`config.mk`:
```
export PLATFORM = asap7
export DESIGN_NAME = score_display_ctrl
export DESIGN_NICKNAME = d
export VERILOG_FILES = /design/src/rtl/score_display_ctrl.sv
export SDC_FILE = /design/constraint.sdc
export NUM_CORES = 1
export LEC_CHECK = 0
export ABC_AREA = 1
export BUFFER_PORTS_ARGS = -buffer_cell BUFx2_ASAP7_75t_R
export CORE_MARGIN = 2
export CORE_UTILIZATION = 30
export CORNER = TC
export DETAILED_ROUTE_END_ITERATION = 6
export PLACE_DENSITY_LB_ADDON = 0.25
export SKIP_CTS_REPAIR_TIMING = 1
export SKIP_LAST_GASP = 1
export SYNTH_ARGS = -nofsm -noshare
export SYNTH_HDL_FRONTEND = slang
export SYNTH_SLANG_ARGS = --single-unit
```
`constraint.sdc`:
```
# times in ps, capacitances in fF
create_clock -name clk -period 785 [get_ports clk]
set_clock_uncertainty 20 [all_clocks]
set_input_delay 39.25 -clock clk [delete_from_list [all_inputs] [get_ports clk]]
set_output_delay 39.25 -clock clk [all_outputs]
set_load 3 [all_outputs]
```
`src/rtl/score_display_ctrl.sv`:
```
// score_display_ctrl: Pong scoreboard with a shared 7-segment decoder
// time-multiplexed between both digits, plus winner blinking after game over.
module score_display_ctrl #(
  parameter int WIN_SCORE = 9,
  parameter int BLINK_DIV = 12500000
) (
  input  logic       clk,
  input  logic       rst_n,
  input  logic       p1_point,
  input  logic       p2_point,
  input  logic       clear,
  output logic [3:0] dec_bcd,
  input  logic [6:0] dec_segments,
  output logic [6:0] seg_p1,
  output logic [6:0] seg_p2,
  output logic       game_over,
  output logic [1:0] winner
);
  localparam int CW = $clog2(BLINK_DIV);
  typedef enum logic {PLAY, OVER} state_t;
  state_t          state_q;
  logic [3:0]      score1_q, score2_q, score1_d, score2_d;
  logic [1:0]      winner_q, win_d;
  logic            phase_q, blink_q;
  logic [CW-1:0]   blink_cnt_q;
  logic [6:0]      seg_p1_q, seg_p2_q;
  always_comb begin
    score1_d = score1_q + 4'(p1_point);
    score2_d = score2_q + 4'(p2_point);
    win_d    = {score2_d == 4'(WIN_SCORE), score1_d == 4'(WIN_SCORE)};
  end
  assign dec_bcd   = phase_q ? score2_q : score1_q;
  assign seg_p1    = seg_p1_q;
  assign seg_p2    = seg_p2_q;
  assign winner    = winner_q;
  assign game_over = state_q == OVER;
  always_ff @(posedge clk or negedge rst_n) begin
    if (!rst_n) begin
      state_q     <= PLAY;
      score1_q    <= '0;
      score2_q    <= '0;
      winner_q    <= '0;
      phase_q     <= 1'b0;
      blink_q     <= 1'b0;
      blink_cnt_q <= '0;
      seg_p1_q    <= '0;
      seg_p2_q    <= '0;
    end else begin
      phase_q <= ~phase_q;
      // The winner's digit is blanked at capture while blink is high
      if (!phase_q) seg_p1_q <= (winner_q[0] && blink_q) ? 7'h00 : dec_segments;
      else          seg_p2_q <= (winner_q[1] && blink_q) ? 7'h00 : dec_segments;
      if (clear) begin
        state_q     <= PLAY;
        score1_q    <= '0;
        score2_q    <= '0;
        winner_q    <= '0;
        blink_q     <= 1'b0;
        blink_cnt_q <= '0;
      end else if (state_q == PLAY) begin
        score1_q <= score1_d;
        score2_q <= score2_d;
        if (|win_d) begin
          state_q     <= OVER;
          winner_q    <= win_d;
          blink_q     <= 1'b0;
          blink_cnt_q <= '0;
        end
      end else begin
        blink_cnt_q <= (blink_cnt_q == CW'(BLINK_DIV - 1)) ? '0 : blink_cnt_q + 1'b1;
        if (blink_cnt_q == CW'(BLINK_DIV - 1)) blink_q <= ~blink_q;
      end
    end
  end
endmodule

```
==> results of run 1 <==
==> power groups by stage <==
stage               clock (mW)  sequential (mW)  combinational [mW]
floorplan                    0           0.0525              0.0111
global placement             0           0.0526              0.0160
detailed placement           0           0.0526              0.0161
CTS                     0.0457           0.0510              0.0161
global route            0.0482           0.0511              0.0181
finish                  0.0447           0.0510              0.0170
==> cells in the final DEF, fill, tap and decap left out <==
master,netlist,final
NAND3x1,16,16
INVx2,3,3
AO22x1,4,4
NAND2x1,44,44
OR3x1,2,2
TIEHIx1,1,51
NAND3x2,3,3
BUFx2,5,45
NOR2x2,4,4
OA21x2,1,1
BUFx6f,2,2
AND3x1,21,21
INVx4,1,1
BUFx8,0,1
NOR2x1,37,37
XOR2x2,9,9
INVx3,2,3
NOR3x1,4,4
XNOR2x2,1,1
INVx6,0,1
AOI21x1,10,10
AO32x1,2,2
OAI21x1,38,38
NAND2x2,3,3
XNOR2x1,2,2
AO21x1,22,22
AND4x1,3,3
INVx1,46,46
DFFASRHQNx1,51,51
BUFx4,0,5
AND2x2,10,10
==> synth_stat cells, types with 5 or more instances <==
| master | count |
|---|---|
| AND3x1 | 21 |
| DFFASRHQNx1 | 51 |
| AOI21x1 | 10 |
| AND2x2 | 10 |
| OAI21x1 | 38 |
| NOR2x1 | 37 |
| NAND3x1 | 16 |
| BUFx2 | 5 |
| XOR2x2 | 9 |
| AO21x1 | 22 |
| INVx1 | 46 |
| NAND2x1 | 44 |
==> metal layers <==
metal / up-vias / wire, µm
M7: - / 0
M2: 1833 / 407
M1: 1255 / -
M4: 13 / 67
M6: 0 / 0
M3: 140 / 406
M5: 0 / 14
==> state kept, by name, indices dropped and copies added (netlist names) <==
name,cells
winner,2
phase_q,1
blink_cnt_q,24
game_over,1
blink_q,1
score1_q,4
score2_q,4
seg_p1,7
seg_p2,7
==> critical path: cells and delay by family (launching register included) <==
kind,cells,cell delay [ps]
buffers and inverters,2,51
AND/OR/NAND/NOR,4,100
flip-flops,1,83
AO/OA/AOI/OAI,3,77
==> kinds of logic (layout without fill, tap and decap cells) <==
kind of cell	count (synthesis)	after routing
AOI/OAI and AO/OA	77	77
xor gates and xnor gates	12	12
buffers and inverters	61	107
DFF	51	51
other	1	51
and+or+nand+nor	147	147
==> worst min-delay path by stage <==
stage / endpoint / slack, ps / cells past startpoint
6_report: seg_p2[5] / -6 / 1
5_1_grt: seg_p2[0] / 0.4 / 4
4_1_cts: game_over / -34 / 2
3_5_place_dp: winner[1] / 37 / 1
3_3_place_gp: winner[0] / 37 / 1
2_1_floorplan: blink_cnt_q[0] / -2 / 0
==> cell type report <==
class	instances	area [µm²]	share of cell area
multi-input cells	236	25.7	0.453
flip-flops and latches	51	19.3	0.340
repair buffers	47	3.57	0.0629
well taps	92	2.68	0.0472
inverters	52	2.42	0.0426
tie cells	51	2.23	0.0393
clock buffers	6	0.685	0.0121
clock inverters	2	0.190	0.00334
==> out/metrics.cfg, run 1 <==
[cts]
numCtsBuffers = 5
cts_tree = done
clkTransAtPathRegs_ps = 31
cts_root_buffer = BUFx4
cts.sinks = 51
cts_max_path_buffers = 2
cts_max_level = 2
worstSkewPairLatency_ps = 61

[logic_synthesis]
netlist_instances = 349
ys_seq_elements = 51
synth-main-ff-cell = DFFASRHQNx1
synth_seq_area_share = 0.398
synth_top_area_frac = 0.398
yosys.area_share.simple = 0.317
yosysUniqueCellTypes = 30
synth_xor_area_frac = 0.0402
synthAdderAreaFrac = 0
synth_compound_area_frac = 0.173
ys_warn_count = 1
avgSynthCellArea_um2 = 0.139
netlist_area_um2 = 48.6
synth_area_leaders = DFFASRHQNx1, OAI21x1, NAND2x1
yosysTopAreaCell = DFFASRHQNx1
ys_async_sr_fraction = 1.00
synth_comb_area_leader = simple AND/OR/NAND/NOR gates

[worst_setup_path]
crit_chain = NOR2x2 -> NAND2x2 -> NOR2x2 -> NAND2x2 -> INVx1 -> AOI21x1 -> BUFx6f -> AOI21x1 -> OAI21x1
reg2reg_to = blink_q
cp-endpoint = blink_q
slowest_stage = DFFASRHQNx1
cp.required_ps = 808
rrSetupSlack_ps = 434
cpPeakStageDelay_ps = 83
crit_start = blink_cnt_q[0]
start_kind = flip-flop
worstRegToRegCells = 9
rr_startpoint = blink_cnt_q[0]
arrival_ps = 375
worstSetupPathType = reg2reg
cp_max_fo = 9
crit_path_end_kind = flip-flop

[power_and_ir_drop]
clkPwrFrac = 0.397
finalPower_mw = 0.113
p_int_mw = 0.0728
leakage_nw = 38.2
p_per_area_nw_per_um2 = 1980
power.switching_mw = 0.0398
combPwrFrac = 0.151
vdd_drop_max_mv = 0.855
power_frac_seq = 0.453
sw_frac_of_total = 0.353

[place]
gp_congestion = 0.555
dp.cells = 516
port_buffers = 32
post-place-ws_ps = 429
dp_hpwl_um = 642
dpl_cell_area_um2 = 55.0

[global_route]
grt_max_degree = 52
top_usage_layer = M2
use_m3 = 0.0685
grt_pass1_vias = 2853
track_usage = 0.0397
use_m4 = 0.0123
grt_pass1_wl_um = 1450
grt_util_m2 = 0.103
overflow = 0

[finish]
num-nets-final = 456
synthToLayoutAreaGrowth_pct = 17.1
drive_above_1_share = 0.207
finalInstanceArea_um2 = 56.8
postLayoutCoreUtil = 0.362
filler_cell_count = 772
finalNonFillerCells = 537
antenna_cells = 0

[run]
drv_cap = 0

[routing]
antenna_left = 0
drtPass1Iterations = 3
wirelength_um = 895
via_count = 3241
drc_errors = 0
routedWlPerCell_um = 1.67
vias_per_cell = 6.04
drt_iter0_markers = 74

[timing]
fin_crit_ps = 351
worst_slack_ps = 434
max_slew_margin = 0.243
drv_slew = 0
fin_setup_tns_ps = 0
hold-worst-slack_ps = -6.27
fmax_ghz = 2.85
hold_viol_final = 7
period_share = 0.448
rsz0062_at_grt = no
setup_violations = 0
worst_pin_slew_ps = 242

[floorplanning]
dieWidth_um = 16.7
initial_core_util = 0.309
fp-row-count = 46
core_area_um2 = 157
dieArea_um2 = 280
ios = 33
die_y_um = 16.7

[outcome]
violations = hold timing
outcome = finished, violations left

[hold_path]
holdCritPathClass = in2async

Power figures use the tool's default switching activity.
==> run 2: changes to the inputs <==
ABC_AREA = 0   (was 1)
clock period = 355 ps   (was 785 ps; I/O delays follow)
==> out/metrics.cfg, run 2 <==
[power_and_ir_drop]
p_int_mw = 0.155
finalPower_mw = 0.234
power_frac_seq = 0.474
p_per_area_nw_per_um2 = 4640
power.switching_mw = 0.0793
clkPwrFrac = 0.357
vdd_drop_max_mv = 3.24
sw_frac_of_total = 0.339
combPwrFrac = 0.169
leakage_nw = 37.2

[finish]
multi_input_area_um2 = 16.6
antenna_cells = 0
layout_commonest_cell = BUFx2
num-nets-final = 417
regMostFlops = blink_cnt_q
layout_common_cells = BUFx2, DFFASRHQNx1, TIEHIx1
finalInstanceArea_um2 = 50.4
filler_cell_count = 629
drive_above_1_share = 0.346
largest_reg_flops = 24
postLayoutCoreUtil = 0.406
seqCellArea_um2 = 19.3
finalNonFillerCells = 487
synthToLayoutAreaGrowth_pct = 31.3

[routing]
m4_length_um = 41
wl_m3_um = 378
drtPass1Iterations = 4
routedWlPerCell_um = 1.63
antenna_left = 0
drt-m2-wl_um = 360
via_count = 2842
wirelength_um = 792
vias_per_cell = 5.84
drc_errors = 0
drt_iter0_markers = 42

[logic_synthesis]
synth_top_area_frac = 0.503
netlist_instances = 262
netlist_area_um2 = 38.4
ys_seq_elements = 51
yosysTopAreaCell = DFFASRHQNx1
avgSynthCellArea_um2 = 0.147
synth_seq_area_share = 0.503
yosys.cell_count.top_type = DFFASRHQNx1
synth_area_leaders = DFFASRHQNx1, AO22x1, INVx1
synth-main-ff-cell = DFFASRHQNx1
yosysUniqueCellTypes = 30
ys_async_sr_fraction = 1.00
ys_warn_count = 1
yosys-top-cells-count = DFFASRHQNx1, INVx1, AO21x1, OR3x1, AOI21x1

[timing]
hold-worst-slack_ps = -14.7
setup_violations = 0
period_share = 0.978
fin_crit_ps = 347
worst_pin_slew_ps = 242
hold_viol_final = 9
rsz0062_at_grt = no
max_slew_margin = 0.244
fmax_ghz = 2.88
drv_slew = 0

[global_route]
grt_max_degree = 52
track_usage = 0.0404
grt_pass1_vias = 2501
grt_pass1_wl_um = 1240
overflow = 0

[worst_setup_path]
worstSetupPathType = reg2reg
cp.required_ps = 390
arrival_ps = 382
cp_max_fo = 11
crit_start = blink_cnt_q[15]
start_kind = flip-flop
crit_path_end_kind = flip-flop
rr_startpoint = blink_cnt_q[15]

[outcome]
violations = hold timing
outcome = finished, violations left

[floorplanning]
initial_core_util = 0.309
die_y_um = 15.3
core_area_um2 = 124
dieArea_um2 = 235
ios = 33
dieWidth_um = 15.3
fp-row-count = 41

[cts]
numCtsBuffers = 5
cts_root_buffer = BUFx4
cts_max_path_buffers = 2
cts_tree = done
cts.sinks = 51
worstSkewPairLatency_ps = 59
clkTransAtPathRegs_ps = 30
cts_max_level = 2

[place]
dp_hpwl_um = 569
gp_congestion = 0.530
port_buffers = 32
dpl_cell_area_um2 = 46.7
dp.cells = 439

[run]
drv_cap = 0

[hold_path]
holdCritPathClass = in2async

-- run 2: changes by cell type in the layout (fill, tap and decap cells not counted), sizes merged, moves of 6 or more --
cell	delta
AND3	-10
AO22	+10
BUF	+47
INV	-10
NAND2	-35
NAND3	-19
NOR2	-36
OA21	+6
OAI21	-29
OR2	+11
OR3	+16
OR4	+7
XOR2	-8
-- run 2: through the flow --
stage          setup WS (ps)  TNS, ps
6_report                7.84        0
5_1_grt                0.312        0
4_1_cts                 3.87        0
3_5_place_dp            8.42        0
3_3_place_gp            8.37        0
2_1_floorplan          -5.63    -8.59
-- run 2: power by group through the flow --
stage	logic, mW	clock network, mW	registers (mW)
final	0.0396	0.0835	0.111
after global routing	0.0423	0.0901	0.111
after CTS	0.0333	0.0861	0.111
after floorplan	0.0209	0	0.115
after global placement	0.0331	0	0.115
after detailed placement	0.0331	0	0.115
-- run 2: kinds of logic (layout without fill, tap and decap cells) --
family          count (synthesis)  after routing  share of synthesized area
simple gates                   84             84                      0.207
other cells                     1             51                    0.00114
xor+xnor                        5              5                     0.0209
buf+inv                        51            144                     0.0649
flops                          51             51                      0.503
compound gates                 70             70                      0.203
-- run 2: cell type report --
type	instances	area share
flip-flops and latches	51	0.383
multi-input cells	159	0.328
repair buffers	95	0.147
well taps	82	0.0474
tie cells	51	0.0442
inverters	42	0.0364
clock buffers	5	0.0101
clock inverters	2	0.00318
-- run 2: per-layer routing --
layer / GRT usage / part of all wire / up-vias
M4: 0.0109 / 0.052 / 13
M6: 0 / 0 / 0
M3: 0.0780 / 0.48 / 102
M1: - / - / 1127
M5: 0.00826 / 0.014 / 0
M7: 0 / 0 / -
M2: 0.0994 / 0.45 / 1600
-- run 2: critical path, stage by stage (launching register included) --
cell,delay [ps]
DFFASRHQNx1,69
OR2x2,29
OR5x1,46
OR5x1,54
OA21x2,42
BUFx6f,30
AO21x1,26
AO21x1,22
-- run 2: final timing paths --
kind                                   endpoint  slack [ps]  cells past startpoint
min in group clk                      winner[1]           3                      5
worst max register to register  blink_cnt_q[16]           8                      7
max in group asynchronous       blink_cnt_q[23]         273                      2
worst min register to register  blink_cnt_q[21]          37                      1
worst min-delay path                score2_q[0]         -15                      2
worst max-delay path            blink_cnt_q[16]           8                      7
==> run 3: changes to the inputs <==
CORE_ASPECT_RATIO = 0.6   (was not set)
==> out/metrics.cfg, run 3 (synthesized netlist as in run 2, its figures left out) <==
[cts]
cts_root_buffer = BUFx4
clkTransAtPathRegs_ps = 29
cts_tree = done
numCtsBuffers = 5
cts_max_path_buffers = 2
worstSkewPairLatency_ps = 59
cts_max_level = 2
cts.sinks = 51

[global_route]
grt_max_degree = 52
grt_pass1_vias = 2551
track_usage = 0.0425
grt_pass1_wl_um = 1320
overflow = 0

[place]
port_buffers = 32
post-place-ws_ps = 2.83
dp.cells = 427
dpl_cell_area_um2 = 46.9
dp_hpwl_um = 612
gp_congestion = 0.541

[routing]
drc_errors = 0
routedWlPerCell_um = 1.78
m4_length_um = 69
drt_iter0_markers = 76
vias_per_cell = 6.35
wirelength_um = 845
via_count = 3021
drt-m2-wl_um = 405
wl_m3_um = 351
top_layer = M5
antenna_left = 0
drtPass1Iterations = 2

[floorplanning]
dieWidth_um = 18.6
core_area_um2 = 122
initial_core_util = 0.316
ios = 33
dieArea_um2 = 238
fp-row-count = 31
die_y_um = 12.8

[timing]
period_share = 0.973
hold_viol_final = 21
fin_crit_ps = 345
drv_slew = 0
fmax_ghz = 2.89
setup_violations = 0
hold-worst-slack_ps = -7.20
worst_pin_slew_ps = 234
fin_setup_tns_ps = 0
worst_slack_ps = 9.54
max_slew_margin = 0.269
rsz0062_at_grt = no

[finish]
seqCellArea_um2 = 19.3
num-nets-final = 425
layout_commonest_cell = BUFx2
synthToLayoutAreaGrowth_pct = 32.2
multi_input_area_um2 = 16.6
filler_cell_count = 610
layout_common_cells = BUFx2, DFFASRHQNx1, TIEHIx1
antenna_cells = 0
postLayoutCoreUtil = 0.418
finalNonFillerCells = 476
regMostFlops = blink_cnt_q
largest_reg_flops = 24
drive_above_1_share = 0.360
finalInstanceArea_um2 = 50.8

[worst_setup_path]
arrival_ps = 383
crit_path_end_kind = flip-flop
slowest_stage = DFFASRHQNx1
cpPeakStageDelay_ps = 73
cp.required_ps = 392
crit_top_cell = OR4x2
cp_max_fo = 6
worstSetupPathType = reg2reg
start_kind = flip-flop
crit_chain = OR4x2 -> OR4x2 -> OR4x1 -> OR2x6 -> OA211x2 -> AO221x2

[hold_path]
holdCritPathClass = in2async

[power_and_ir_drop]
p_per_area_nw_per_um2 = 4880
leakage_nw = 39.1
vdd_drop_max_mv = 1.54
finalPower_mw = 0.248

[outcome]
outcome = finished, violations left
violations = hold timing

[run]
drv_cap = 0

-- run 3: changes by cell type in the layout (fill, tap and decap cells not counted) --
cell    delta
BUFx10     +1
BUFx2      +2
BUFx3      +6
BUFx6f     +1
INVx3      -1
-- run 3: critical path, delay by kind of cell (launching register included) --
kind            cells  cell delay (ps)
simple gates        4              184
flops               1               73
compound gates      2               66
-- run 3: worst paths after layout --
check | startpoint | end | slack [ps] | cells past startpoint
worst min-delay path | rst_n | blink_cnt_q[16] | -7 | 2
max in group asynchronous | rst_n | blink_cnt_q[15] | 235 | 3
worst min register to register | blink_cnt_q[22] | blink_cnt_q[22] | 38 | 1
min in group clk | clear | winner[1] | 3 | 5
worst max-delay path | blink_cnt_q[2] | blink_cnt_q[20] | 10 | 6
worst max register to register | blink_cnt_q[2] | blink_cnt_q[20] | 10 | 6
-- run 3: area by class of cell --
type / instances / area share
tie: 51 / 0.0439
clock buffer: 7 / 0.0155
inverter: 42 / 0.0362
timing repair buffer: 103 / 0.161
clock inverter: 1 / 0.00172
tap: 62 / 0.0356
multi-input combinational: 159 / 0.326
sequential: 51 / 0.380
-- run 3: routing by layer --
layer	vias up	track usage
M1	1144	-
M4	25	0.0159
M6	0	0
M2	1713	0.116
M3	139	0.0682
M5	0	0.00902
M7	-	0
-- run 3: power breakdown --
group / switching (mW) / internal (mW)
Combinational: 0.0224 / 0.0177
Clock: 0.0554 / 0.0416
Sequential: 0.00196 / 0.109
Total: 0.0798 / 0.168
